[config.mk]
export PLATFORM = asap7
export DESIGN_NAME = c7bintc
export DESIGN_NICKNAME = d
export VERILOG_FILES = /design/src/rtl/c7bintc_pkg.sv /design/src/rtl/c7bintc_filt.sv /design/src/rtl/c7bintc.sv
export SDC_FILE = /design/constraint.sdc
export NUM_CORES = 1
export LEC_CHECK = 0
export BUFFER_PORTS_ARGS = -buffer_cell BUFx2_ASAP7_75t_R
export CORE_UTILIZATION = 28
export CORNER = TC
export DETAILED_ROUTE_END_ITERATION = 8
export PLACE_DENSITY = 0.55
export SYNTH_ARGS = -nofsm -noshare
export SYNTH_HDL_FRONTEND = slang
export SYNTH_HIERARCHICAL = 1
export SYNTH_MINIMUM_KEEP_SIZE = 0
export SYNTH_SLANG_ARGS = --single-unit
[constraint.sdc]
# times in ps, capacitances in fF
create_clock -name clk -period 630 [get_ports clk]
set_input_delay 31.5 -clock clk [delete_from_list [all_inputs] [get_ports clk]]
set_output_delay 31.5 -clock clk [all_outputs]
set_load 2 [all_outputs]
[src/rtl/c7bintc_pkg.sv]
// ============================================================================
// Module  : c7bintc_pkg
// Brief   : Shared widths, parameter defaults and priority helper for c7bintc.
// Revision: 1.0  initial release
// ============================================================================
`default_nettype none

package c7bintc_pkg;

    localparam int INTC_ID_W            = 3;
    localparam int INTC_MAX_IRQ         = 8;
    localparam int INTC_SYNC_STAGES_DEF = 2;
    localparam int INTC_DEBOUNCE_DEF    = 3;

    // Fixed priority: the lowest set index wins, 0 when nothing is set.
    function automatic logic [INTC_ID_W-1:0] prio_id(input logic [INTC_MAX_IRQ-1:0] vec);
        logic [INTC_ID_W-1:0] id;
        id = '0;
        for (int i = INTC_MAX_IRQ - 1; i >= 0; i--) begin
            if (vec[i]) begin
                id = INTC_ID_W'(i);
            end
        end
        return id;
    endfunction

endpackage

`default_nettype wire

[src/rtl/c7bintc_filt.sv]
// ============================================================================
// Module  : c7bintc_filt
// Brief   : One interrupt line: synchronizer chain, debounce filter, delayed level.
// Revision: 1.0  initial release
// ============================================================================
`default_nettype none

module c7bintc_filt
    import c7bintc_pkg::*;
#(
    parameter int SYNC_STAGES = INTC_SYNC_STAGES_DEF,
    parameter int DEBOUNCE    = INTC_DEBOUNCE_DEF
) (
    input  logic clk,
    input  logic rst,
    input  logic irq_in,
    output logic filt,
    output logic filt_d
);

    logic [SYNC_STAGES-1:0] r_sync_q;
    logic [SYNC_STAGES-1:0] w_sync_d;
    logic                   w_sync;
    logic                   w_filt;
    logic                   r_filt_d_q;
    logic                   w_filt_d_d;

    always_comb begin
        w_sync_d = {r_sync_q[SYNC_STAGES-2:0], irq_in};
    end

    always_ff @(posedge clk or posedge rst) begin
        if (rst) begin
            r_sync_q <= '0;
        end else begin
            r_sync_q <= w_sync_d;
        end
    end

    assign w_sync = r_sync_q[SYNC_STAGES-1];

    generate
        if (DEBOUNCE == 0) begin : g_bypass
            assign w_filt = w_sync;
        end else begin : g_debounce
            localparam int CNT_W = $clog2(DEBOUNCE + 1);

            logic [CNT_W-1:0] r_cnt_q;
            logic [CNT_W-1:0] w_cnt_d;
            logic             r_filt_q;
            logic             w_filt_d;

            // The DEBOUNCE-th consecutive differing sample flips the level instead
            // of bumping the counter, so a shorter glitch can never get through.
            always_comb begin
                w_cnt_d  = '0;
                w_filt_d = r_filt_q;
                if (w_sync != r_filt_q) begin
                    if (r_cnt_q == CNT_W'(DEBOUNCE - 1)) begin
                        w_filt_d = w_sync;
                    end else begin
                        w_cnt_d = r_cnt_q + 1'b1;
                    end
                end
            end

            always_ff @(posedge clk or posedge rst) begin
                if (rst) begin
                    r_cnt_q  <= '0;
                    r_filt_q <= 1'b0;
                end else begin
                    r_cnt_q  <= w_cnt_d;
                    r_filt_q <= w_filt_d;
                end
            end

            assign w_filt = r_filt_q;
        end
    endgenerate

    always_comb begin
        w_filt_d_d = w_filt;
    end

    always_ff @(posedge clk or posedge rst) begin
        if (rst) begin
            r_filt_d_q <= 1'b0;
        end else begin
            r_filt_d_q <= w_filt_d_d;
        end
    end

    assign filt   = w_filt;
    assign filt_d = r_filt_d_q;

endmodule

`default_nettype wire

[src/rtl/c7bintc.sv]
// ============================================================================
// Module  : c7bintc
// Brief   : External interrupt front end: per-line filter, edge/level pending,
//           masking, fixed-priority ID with acknowledge, HWI vector to the CSRs.
// Revision: 1.0  initial release
// ============================================================================
`default_nettype none

module c7bintc
    import c7bintc_pkg::*;
#(
    parameter int NUM_IRQ     = INTC_MAX_IRQ,
    parameter int SYNC_STAGES = INTC_SYNC_STAGES_DEF,
    parameter int DEBOUNCE    = INTC_DEBOUNCE_DEF
) (
    input  logic                 clk,
    input  logic                 rst,
    input  logic [NUM_IRQ-1:0]   irq_in,
    input  logic [NUM_IRQ-1:0]   cfg_edge,
    input  logic [NUM_IRQ-1:0]   cfg_mask,
    input  logic [NUM_IRQ-1:0]   pend_clr,
    input  logic                 ecl_intc_ack,
    output logic [NUM_IRQ-1:0]   intc_pending,
    output logic [NUM_IRQ-1:0]   intc_csr_hwi,
    output logic                 intc_csr_ext_intr_sync,
    output logic                 intc_irq_valid,
    output logic [INTC_ID_W-1:0] intc_irq_id
);

    logic [NUM_IRQ-1:0]      w_filt;
    logic [NUM_IRQ-1:0]      w_filt_dly;
    logic [NUM_IRQ-1:0]      w_rise;
    logic [NUM_IRQ-1:0]      w_clr;
    logic [NUM_IRQ-1:0]      w_hwi;
    logic [INTC_MAX_IRQ-1:0] w_hwi_ext;
    logic                    w_valid;
    logic [INTC_ID_W-1:0]    w_id;
    logic [NUM_IRQ-1:0]      r_pend_q;
    logic [NUM_IRQ-1:0]      w_pend_d;

    generate
        for (genvar gi = 0; gi < NUM_IRQ; gi++) begin : g_line
            c7bintc_filt #(
                .SYNC_STAGES (SYNC_STAGES),
                .DEBOUNCE    (DEBOUNCE)
            ) u_filt (
                .clk    (clk),
                .rst    (rst),
                .irq_in (irq_in[gi]),
                .filt   (w_filt[gi]),
                .filt_d (w_filt_dly[gi])
            );
        end
    endgenerate

    assign w_rise = w_filt & ~w_filt_dly;
    assign w_hwi  = r_pend_q & cfg_mask;

    always_comb begin
        w_hwi_ext              = '0;
        w_hwi_ext[NUM_IRQ-1:0] = w_hwi;
    end

    assign w_valid = |w_hwi;
    assign w_id    = prio_id(w_hwi_ext);

    // Level lines ignore clears entirely; on edge lines a fresh rise beats a clear.
    always_comb begin
        w_clr    = '0;
        w_pend_d = '0;
        for (int i = 0; i < NUM_IRQ; i++) begin
            w_clr[i] = pend_clr[i] | (ecl_intc_ack & w_valid & (w_id == INTC_ID_W'(i)));
            if (cfg_edge[i]) begin
                w_pend_d[i] = w_rise[i] | (r_pend_q[i] & ~w_clr[i]);
            end else begin
                w_pend_d[i] = w_filt[i];
            end
        end
    end

    always_ff @(posedge clk or posedge rst) begin
        if (rst) begin
            r_pend_q <= '0;
        end else begin
            r_pend_q <= w_pend_d;
        end
    end

    assign intc_pending           = r_pend_q;
    assign intc_csr_hwi           = w_hwi;
    assign intc_csr_ext_intr_sync = w_valid;
    assign intc_irq_valid         = w_valid;
    assign intc_irq_id            = w_id;

endmodule

`default_nettype wire

[asap7_excerpts/config.mk]
# Some lines of asap7/config.mk
# The design's config.mk overrides what is set with ?=.
export DONT_USE_CELLS          = *x1p*_ASAP7* *xp*_ASAP7*
export DONT_USE_CELLS          += SDF* ICG*
export IO_PLACER_H             ?= M4
export IO_PLACER_V             ?= M5
export MIN_ROUTING_LAYER       ?= M2
export MIN_CLK_ROUTING_LAYER   ?= M4
export MAX_ROUTING_LAYER       ?= M7
[asap7_excerpts/tech.lef]
# Some lines of asap7/lef/asap7_tech_1x_201209.lef
LAYER M1
  TYPE ROUTING ;
  DIRECTION VERTICAL ;
  PITCH 0.036 ;
  WIDTH 0.018 ;
END M1
LAYER M2
  TYPE ROUTING ;
  DIRECTION HORIZONTAL ;
  WIDTH 0.018 ;
  PITCH 0.045 0.036 ;
END M2
LAYER M3
  TYPE ROUTING ;
  DIRECTION VERTICAL ;
  PITCH 0.036 ;
  WIDTH 0.018 ;
END M3
LAYER M4
  TYPE ROUTING ;
  DIRECTION HORIZONTAL ;
  PITCH 0.048 ;
  WIDTH 0.024 ;
END M4
LAYER M5
  TYPE ROUTING ;
  DIRECTION VERTICAL ;
  PITCH 0.048 ;
  WIDTH 0.024 ;
END M5
LAYER M6
  TYPE ROUTING ;
  DIRECTION HORIZONTAL ;
  PITCH 0.064 ;
  WIDTH 0.032 ;
END M6
LAYER M7
  TYPE ROUTING ;
  DIRECTION VERTICAL ;
  PITCH 0.064 ;
  WIDTH 0.032 ;
  TYPE ROUTING ;
  DIRECTION VERTICAL ;
END M7
# Some lines of asap7/lef/asap7sc7p5t_28_R_1x_220121a.lef
SITE asap7sc7p5t
  CLASS CORE ;
  SIZE 0.054 BY 0.270 ;
END asap7sc7p5t
[asap7_excerpts/setRC.tcl]
# Some lines of asap7/setRC.tcl
# kohm/um and fF/um, for estimates until the routed wires are extracted.
set_layer_rc -layer M2 -resistance 4.62311E-02 -capacitance 1.84542E-01
set_layer_rc -layer M3 -resistance 3.63251E-02 -capacitance 1.53955E-01
set_layer_rc -layer M4 -resistance 2.03083E-02 -capacitance 1.89434E-01
set_layer_rc -layer M5 -resistance 1.93005E-02 -capacitance 1.71593E-01
set_layer_rc -layer M6 -resistance 1.18619E-02 -capacitance 1.76146E-01
set_layer_rc -layer M7 -resistance 1.25311E-02 -capacitance 1.47030E-01
set_wire_rc -signal -resistance 3.23151E-02 -capacitance 1.73323E-01
set_wire_rc -clock -resistance 5.13971E-02 -capacitance 1.44549E-01
[asap7_excerpts/cells.lib]
/* An excerpt, not the whole library; the values are those that the flow read. It holds, for a
   selection of cell families, the type with the most total area after synthesis (run 1). Some cells
   of the worst setup path after layout (run 1) are included. Delay tables are given for some arcs
   of that path, cut to the rows and columns near its slews and loads. Of an arc's conditions, only
   those that set its delay on the path are kept. All files have the units and conditions of the
   first. Everything else is left out. */
/* asap7/lib/NLDM/asap7sc7p5t_INVBUF_RVT_TT_nldm_220122.lib.gz */
library (asap7sc7p5t_INVBUF_RVT_TT_nldm_211120) {
  delay_model : table_lookup;
  capacitive_load_unit (1,ff);
  leakage_power_unit : "1pW";
  time_unit : "1ps";
  voltage_unit : "1V";
  nom_temperature : 25;
  nom_voltage : 0.7;
  operating_conditions (PVT_0P7V_25C) {
    process : 1;
    temperature : 25;
    voltage : 0.7;
  }
  lu_table_template (delay_template_7x7_x1) {
    variable_1 : input_net_transition;
    variable_2 : total_output_net_capacitance;
  }
  cell (BUFx2_ASAP7_75t_R) {
    area : 0.0729;
    pin (Y) {
      direction : output;
      function : "A";
      max_capacitance : 92.16;
      timing () {
        related_pin : "A";
        timing_sense : positive_unate;
        timing_type : combinational;
        cell_rise (delay_template_7x7_x1) {
          index_1 ("5, 10, 20");
          index_2 ("1.44, 2.88");
          values ( \
            "17.1391, 20.4947", \
            "18.9382, 22.2233", \
            "22.2077, 25.515" \
          );
        }
      }
    }
    pin (A) {
      direction : input;
      capacitance : 0.534279;
    }
  }
  cell (INVx1_ASAP7_75t_R) {
    area : 0.04374;
    leakage_power () {
      value : 51.1588;
    }
    pin (Y) {
      direction : output;
      function : "!A";
      max_capacitance : 46.08;
    }
    pin (A) {
      direction : input;
      capacitance : 0.619928;
    }
  }
  cell (INVx4_ASAP7_75t_R) {
    area : 0.08748;
    pin (Y) {
      direction : output;
      function : "!A";
      max_capacitance : 184.32;
      timing () {
        related_pin : "A";
        timing_sense : negative_unate;
        timing_type : combinational;
        cell_fall (delay_template_7x7_x1) {
          index_1 ("40, 80");
          index_2 ("2.88, 5.76, 11.52");
          values ( \
            "12.6876, 17.405, 24.3913", \
            "16.5167, 23.0462, 32.7445" \
          );
        }
      }
    }
    pin (A) {
      direction : input;
      capacitance : 2.33645;
    }
  }
}
/* asap7/lib/NLDM/asap7sc7p5t_OA_RVT_TT_nldm_211120.lib.gz */
library (asap7sc7p5t_OA_RVT_TT_nldm_211120) {
  lu_table_template (delay_template_7x7_x1) {
    variable_1 : input_net_transition;
    variable_2 : total_output_net_capacitance;
  }
  cell (OA211x2_ASAP7_75t_R) {
    area : 0.11664;
    pin (Y) {
      direction : output;
      function : "(A1 * B * C) + (A2 * B * C)";
      max_capacitance : 92.16;
      timing () {
        related_pin : "C";
        timing_sense : positive_unate;
        timing_type : combinational;
        when : "(A1 * A2 * B)";
        cell_fall (delay_template_7x7_x1) {
          index_1 ("10, 20, 40");
          index_2 ("1.44, 2.88");
          values ( \
            "38.6479, 42.7264", \
            "42.104, 46.1781", \
            "49.774, 53.8421" \
          );
        }
      }
    }
    pin (A1) {
      direction : input;
      capacitance : 0.488092;
    }
    pin (A2) {
      direction : input;
      capacitance : 0.516908;
    }
    pin (B) {
      direction : input;
      capacitance : 0.393812;
    }
    pin (C) {
      direction : input;
      capacitance : 0.404454;
    }
  }
}
/* asap7/lib/NLDM/asap7sc7p5t_SEQ_RVT_TT_nldm_220123.lib */
library (asap7sc7p5t_SEQ_RVT_TT_nldm_220123) {
  cell (DFFASRHQNx1_ASAP7_75t_R) {
    area : 0.37908;
    leakage_power () {
      value : 288.555;
    }
    pin (QN) {
      direction : output;
      function : "IQN";
      max_capacitance : 46.08;
    }
    pin (CLK) {
      direction : input;
      capacitance : 0.462899;
    }
    pin (D) {
      direction : input;
      capacitance : 0.561679;
    }
    pin (RESETN) {
      direction : input;
      capacitance : 0.73979;
    }
    pin (SETN) {
      direction : input;
      capacitance : 1.07945;
    }
    ff (IQN,IQNN) {
      clear : "!SETN";
      clocked_on : "CLK";
      next_state : "!D";
      preset : "!RESETN";
    }
  }
}
/* asap7/lib/NLDM/asap7sc7p5t_SIMPLE_RVT_TT_nldm_211120.lib.gz */
library (asap7sc7p5t_SIMPLE_RVT_TT_nldm_211120) {
  lu_table_template (delay_template_7x7_x1) {
    variable_1 : input_net_transition;
    variable_2 : total_output_net_capacitance;
  }
  cell (AND3x2_ASAP7_75t_R) {
    area : 0.10206;
    leakage_power () {
      value : 150.294;
    }
    pin (Y) {
      direction : output;
      function : "(A * B * C)";
      max_capacitance : 92.16;
    }
    pin (A) {
      direction : input;
      capacitance : 0.590458;
    }
    pin (B) {
      direction : input;
      capacitance : 0.550805;
    }
    pin (C) {
      direction : input;
      capacitance : 0.584114;
    }
  }
  cell (NOR2x1_ASAP7_75t_R) {
    area : 0.08748;
    pin (Y) {
      direction : output;
      function : "(!A * !B)";
      max_capacitance : 46.08;
      timing () {
        related_pin : "B";
        timing_sense : negative_unate;
        timing_type : combinational;
        cell_fall (delay_template_7x7_x1) {
          index_1 ("20, 40, 80");
          index_2 ("0.72, 1.44");
          values ( \
            "11.6821, 14.8341", \
            "15.2783, 19.5744", \
            "20.1884, 25.9605" \
          );
        }
      }
    }
    pin (A) {
      direction : input;
      capacitance : 1.00136;
    }
    pin (B) {
      direction : input;
      capacitance : 1.01718;
    }
  }
}
======== The excerpt's cells in the synthesized netlist (run 1) ========
instances and area
  library cell                   number  total area (um2)
  DFFASRHQNx1                    56      21.228
  INVx1                          53      2.318
  AND3x2                         16      1.633
  NOR2x1                         18      1.575
  OA211x2                        1       0.117
  INVx4                          1       0.087
  BUFx2                          1       0.073
  types not in the excerpt (20)  91      9.492
  total                          237     36.523

======== Cell delays on the worst setup path of the routed design (run 1) ========
With extracted wires. A load is pins plus wire; the timer also models wire resistance, so a delay can differ from the table's value at that load.
start of the path
  path kind ............................... register to output
  clock arrival at the launching flip-flop .. 57.6 ps
arcs
  library cell  pins     edge in and out  input wire delay (ps)  input transition (ps)  fanout  load capacitance (fF)  cell delay (ps)
  DFFASRHQNx1   CLK->QN  rise->rise       0.0                    28.8                   2       3.55                   75.7
  INVx4         A->Y     rise->fall       0.3                    45.9                   5       3.40                   14.1
  OA211x2       C->Y     fall->fall       0.2                    16.1                   2       1.57                   41.1
  AOI211x1      B->Y     fall->rise       0.1                    15.8                   3       3.49                   31.8
  NOR2x1        B->Y     rise->fall       0.3                    54.4                   1       1.04                   19.2
  NOR2x1        B->Y     fall->rise       0.0                    19.7                   1       0.66                   11.9
  BUFx2         A->Y     rise->rise       0.1                    13.5                   1       2.28                   21.9
end of the path
  arrival ................................. 274.4 ps
  required time ........................... 598.5 ps
  slack ................................... 324.1 ps

==> flow_metrics.tcl, run 1 <==
set metrics [dict create \
    clockBufferDepth 2 \
    status "finished clean" \
    fin_setup_tns_ps 0 \
    cts_buffers 5 \
    areaGrowthSynthToFinish_pct 31.38 \
    startpoint_type "flip-flop" \
    syn_inst 237 \
    core_area_um2 129.2 \
    drt_first_pass_iters 2 \
    synth_ff_type "DFFASRHQNx1" \
    synth_common_cells "DFFASRHQNx1 (56), INVx1 (53), NOR2x1 (18), AND3x2 (16), NAND2x1 (15)" \
    peakVddDrop_uv 1626 \
    ys_seq_area_share_pct 58.12 \
    synth_area_leader_cell "DFFASRHQNx1" \
    max_cap_violations 0 \
    async_reset_ff_share_pct 100.0 \
    ioPinCount 56 \
    netlist.area_leader.share_pct 58.12 \
    dp_slack_ps 391.8 \
    root_buffer "BUFx4" \
    final_hold_viol_count 0 \
    end_kind "output port" \
    clk_pin_slew_ps 29 \
    max_freq_mhz 3269 \
    dr_total_vias 2438 \
    fin_hold_ws_ps 2.938 \
    nets 410 \
    yosysMostFrequentCell "DFFASRHQNx1" \
    htree_levels 2 \
    yosys_register_bits 56 \
    synth_warnings 40 \
    fin_crit_sh_pct 48.56 \
    slew_headroom_pct 76.03 \
    overflow 0 \
    die-area_um2 180.1 \
    track_usage_pct 4.818 \
    crit_type "flip-flop to output port" \
    dp_hpwl_um 565.7 \
    grt_max_degree 16 \
    arrival_ps 274 \
    drt_iter0_markers 57 \
    drv_slew 0 \
    antenna_left 0 \
    r2r_cells 5 \
    n_antenna_cell 0 \
    post-cts-setup-buffers 0 \
    gp_congestion 0.5645 \
    synthTopCellsByArea "DFFASRHQNx1 (58%), INVx1 (6.3%), AND3x2 (4.5%)" \
    final_util_pct 37.14 \
    grt_pass1_wl_um 1098 \
    routed_wl_um 682 \
    port_buffers 55 \
    synth_cell_types 27 \
    die_y_um 13.42 \
    clk-insertion-delay-late_ps 59 \
    rsz0062_at_grt "no" \
    crit_fanout 5 \
    synth_area_um2 36.52 \
    period_minus_slack_ps 305.9 \
    die_w_um 13.42 \
    vias_per_cell 5.300 \
    holdPathStages 3 \
    synth_area_per_cell_um2 0.1541 \
    ctsResizeCount 0 \
    clock_sinks 56 \
    crit_required_ps 599 \
    p_leak_nw 27.79 \
    cts_hold_buffers 27 \
    row_count 42 \
    layout-drive-gt1-share_pct 38.03 \
    powerDensity_mw_per_mm2 8463 \
    min_path_type "input port to flip-flop" \
    cts_tree "built" \
    drc_errors 0 \
    initial_utilization_pct 28.27 \
    wl_per_cell_um 1.483 \
    finalWorstSetupSlack_ps 324.1 \
    setup_violations 0 \
    worst_pin_slew_ps 76.71 \
    n_fill_cell 660 \
    grt_pass1_vias 2315 \
    fin_skew_ps 4.560 \
]
-- final cells by class --
type | instances | area [µm²] | share of cell area (%)
Multi-Input combinational cell | 110 | 11.97 | 24.95
Inverter | 61 | 2.858 | 5.956
Sequential cell | 56 | 21.23 | 44.24
Tie cell | 56 | 2.449 | 5.105
Tap cell | 84 | 2.449 | 5.105
Clock buffer | 8 | 0.8311 | 1.732
Timing Repair Buffer | 85 | 6.197 | 12.91
-- kinds of logic (layout without fill, tap and decap cells) --
family          Yosys count  in the layout  synth area share, %
compound gates           28             28                9.900
xor+xnor                  8              8                3.832
buf+inv                  62            154                8.024
flops                    56             56                58.12
other cells               9             56                1.078
simple gates             74             74                19.04
-- registers in the layout, indices dropped and copies added, names as in the netlist --
register / count
intc_pending: 8
g_line.u_filt/r_sync_q: 16
g_line.u_filt/filt_d: 8
g_line.u_filt/g_debounce.r_cnt_q: 16
g_line.u_filt/filt: 8
-- per-layer routing --
metal,GRT usage [%],wire [µm],up-vias
M6,0,0,2
M3,9.626,330,122
M5,1.995,40,2
M2,10.21,256,1341
M1,-,-,936
M4,1.842,54,35
M7,0,0,-
-- critical path, cell delays in order, from the launching register on --
cell and delay (ps):
DFFASRHQNx1 76, INVx4 14, OA211x2 41, AOI211x1 32, NOR2x1 19, NOR2x1 12
BUFx2 22
-- placed cells by master (no fill, tap or decap), types with 5 or more instances in the layout --
cell / instances
AND2x2: 9
AND3x1: 10
AND3x2: 16
AO32x1: 6
BUFx2: 87
BUFx4: 5
DFFASRHQNx1: 56
INVx1: 53
NAND2x1: 15
NOR2x1: 18
OA21x2: 9
TIEHIx1: 56
XOR2x1: 8
-- power by group --
part	internal, W	leakage [nW]	switching, W
logic	0.0000857	16.9	0.0000827
clock network	0.0000229	0.972	0.0000306
registers	0.000151	9.88	0.0000335
total	0.000259	27.8	0.000147
-- metrics by stage --
stage | power [W] | std cells | area (µm²)
2_1_floorplan | 0.0003127 | 284 | 38.58
3_3_place_gp | 0.0003495 | 422 | 44.96
3_5_place_dp | 0.0003520 | 422 | 44.96
4_1_cts | 0.0004093 | 457 | 47.76
6_report | 0.0004061 | 460 | 47.98
5_1_grt | 0.0004236 | 460 | 47.98
-- final timing paths --
path | startpoint | endpoint | slack, ps
worst max register to register | intc_pending[4] | intc_pending[6] | 398
worst min-delay path | irq_in[1] | g_line[1].u_filt/r_sync_q[0] | 3
max in group asynchronous | rst | intc_pending[4] | 584
worst max-delay path | intc_pending[4] | intc_irq_id[0] | 324
worst min register to register | g_line[0].u_filt/r_sync_q[0] | g_line[0].u_filt/r_sync_q[1] | 43
min in group asynchronous | rst | g_line[1].u_filt/r_sync_q[0] | 10
Power figures use the tool's default switching activity.
==> inputs of run 2 (changes only) <==
--- a/config.mk
+++ b/config.mk
@@ -9,7 +9,7 @@
 export CORE_UTILIZATION = 28
 export CORNER = TC
 export DETAILED_ROUTE_END_ITERATION = 8
-export PLACE_DENSITY = 0.55
+export PLACE_DENSITY = 0.56
 export SYNTH_ARGS = -nofsm -noshare
 export SYNTH_HDL_FRONTEND = slang
 export SYNTH_HIERARCHICAL = 1
==> constraint.sdc (replaced) <==
# times in ps, capacitances in fF
create_clock -name clk -period 255 [get_ports clk]
set_input_delay 12.75 -clock clk [delete_from_list [all_inputs] [get_ports clk]]
set_output_delay 12.75 -clock clk [all_outputs]
set_load 2 [all_outputs]
==> run 2 against run 1 <==
Combinational power grew to 3.0 times the previous value. Sequential share of layout area decreased by 3.4 points. Global-route usage is 0.22 points higher. Largest cell class unchanged. The flow now finishes with violations (setup timing). Core utilization increased by 3.1 points.
==> flow_metrics.tcl, run 2 (synthesis results as in run 1) <==
set metrics [dict create \
    die_y_um 13.42 \
    areaGrowthSynthToFinish_pct 42.39 \
    drt_first_pass_iters 4 \
    p_leak_nw 32.13 \
    reg.largest.list "g_line.u_filt/g_debounce.r_cnt_q (16), g_line.u_filt/r_sync_q (16)" \
    arrival_ps 265 \
    finalWorstSetupSlack_ps -22.38 \
    max_freq_mhz 3605 \
    n_fill_cell 658 \
    status "finished with violations" \
    path_buf_inv 2 \
    ioPinCount 56 \
    cts_buffers 5 \
    cpPeakStageDelay_ps 75 \
    violations "setup timing" \
    grt_pass1_wl_um 1152 \
    drc_errors 0 \
    vias_per_cell 5.294 \
    core_area_um2 129.2 \
    critPathTopFamily "flip-flops" \
    htree_levels 2 \
    grtUsagem4_pct 1.686 \
    fin_setup_tns_ps -78.05 \
    period_minus_slack_ps 277.4 \
    r2r_cells 7 \
    drt_iter0_markers 47 \
    wl_per_cell_um 1.427 \
    fin_crit_sh_pct 108.8 \
    routed_wl_um 728 \
    crit_path_cell_trace "INVx4, AO22x2, OR2x2, OR4x1, BUFx3" \
    cp-startpoint "intc_pending[4]" \
    gp_congestion 0.5669 \
    clockBufferDepth 2 \
    overflow 0 \
    holdPathStages 4 \
    row_count 42 \
    root_buffer "BUFx4" \
    grt.busiest_layer "M2" \
    clock_sinks 56 \
    worstHoldStart "pend_clr[4]" \
    slew_headroom_pct 75.09 \
    layout-drive-gt1-share_pct 45.54 \
    setup_violations 5 \
    crit_cells 5 \
    port_buffers 55 \
    dr_total_vias 2700 \
    drt-m2-wl_um 264 \
    wl_m3_um 354 \
    antenna_left 0 \
    clk_pin_slew_ps 30 \
    grt_max_degree 16 \
    fin_skew_ps 4.064 \
    rsz0062_at_grt "yes" \
    max_cap_violations 0 \
    dp_hpwl_um 565.2 \
    final_hold_viol_count 0 \
    clk-insertion-delay-late_ps 59 \
    cts_tree "built" \
    powerDensity_mw_per_mm2 20900 \
    worst_pin_slew_ps 79.70 \
    end_kind "output port" \
    crit_type "flip-flop to output port" \
    worst_r2r_startpoint "intc_pending[6]" \
    grt_pass1_vias 2518 \
    n_antenna_cell 0 \
    initial_utilization_pct 28.27 \
    use_m2_pct 10.53 \
    track_usage_pct 5.039 \
    wl_m4_um 60 \
    power_w 0.001087 \
    final_common_cell "BUFx2" \
    nets 460 \
    drv_slew 0 \
    peakVddDrop_uv 4075 \
    die-area_um2 180.1 \
    crit_fanout 3 \
    final_cell_mix "BUFx2 (116), DFFASRHQNx1 (56), TIEHIx1 (56)" \
    min_path_type "input port to flip-flop" \
    crit_required_ps 242 \
    die_w_um 13.42 \
    grt_util_m3_pct 10.05 \
    cp_slowest_cell "DFFASRHQNx1" \
    startpoint_type "flip-flop" \
]
run 2: changes by cell type in the layout (fill, tap and decap cells not counted), sizes merged:
cell,change
BUF,+50
run 2: final timing paths:
check                                          endpoint  slack [ps]
max reg2reg                             intc_pending[5]           6
max                              intc_csr_ext_intr_sync         -22
min in group asynchronous               intc_pending[0]           3
min reg2reg                g_line[0].u_filt/r_sync_q[1]          42
max in group asynchronous  g_line[0].u_filt/r_sync_q[0]         200
min                                     intc_pending[4]         0.8
run 2: worst min-delay path, stage by stage:
cell and delay [ps]:
BUFx2 14, NOR2x1 8, AO32x2 26, BUFx2 18
run 2: final cells by class:
type                    instances  area, µm²  area share, %
well taps                      84      2.449          4.710
flip-flops and latches         56      21.23          40.82
repair buffers                135      10.15          19.51
inverters                      61      2.858          5.495
tie cells                      56      2.449          4.710
multi-input cells             110      12.04          23.16
clock buffers                   8     0.8311          1.598
run 2: report_power, final:
group / internal [W] / total (W) / switching [W]
Sequential: 0.000372 / 0.000451 / 0.0000793
Combinational: 0.000276 / 0.000503 / 0.000227
Clock: 0.0000566 / 0.000133 / 0.0000759
Total: 0.000705 / 0.00109 / 0.000382
run 2: through the flow:
| stage | instance area, µm² | hold slack [ps] | setup slack, ps | utilization, % | std cells |
|---|---|---|---|---|---|
| 2_1_floorplan | 38.58 | 2.374 | 29.51 | - | 284 |
| 3_3_place_gp | 44.96 | 18.17 | 30.93 | 34.80 | 422 |
| 3_5_place_dp | 44.96 | 18.23 | 26.24 | 34.80 | 422 |
| 4_1_cts | 51.28 | 0.04266 | -23.04 | 39.69 | 501 |
| 5_1_grt | 52.01 | 0.07920 | -31.45 | 40.25 | 510 |
| 6_report | 52.01 | 0.7768 | -22.38 | 40.25 | 510 |
run 2: repair_timing:
| item | 4_1_cts | 5_1_grt |
|---|---|---|
| pin swaps | 5 | 5 |
| setup buffers | 12 | 5 |
| setup endpoints to repair | 5 | 6 |
| hold buffers | 59 | 5 |
| hold endpoints to repair | 72 | 5 |
| gates resized for setup | 6 | 0 |
run 2: metal layers:
| layer | part of all wire [%] | up-vias |
|---|---|---|
| M1 | - | 1036 |
| M2 | 36 | 1470 |
| M3 | 49 | 142 |
| M4 | 8.2 | 48 |
| M5 | 6.6 | 4 |
| M6 | 0 | 0 |
| M7 | 0 | - |
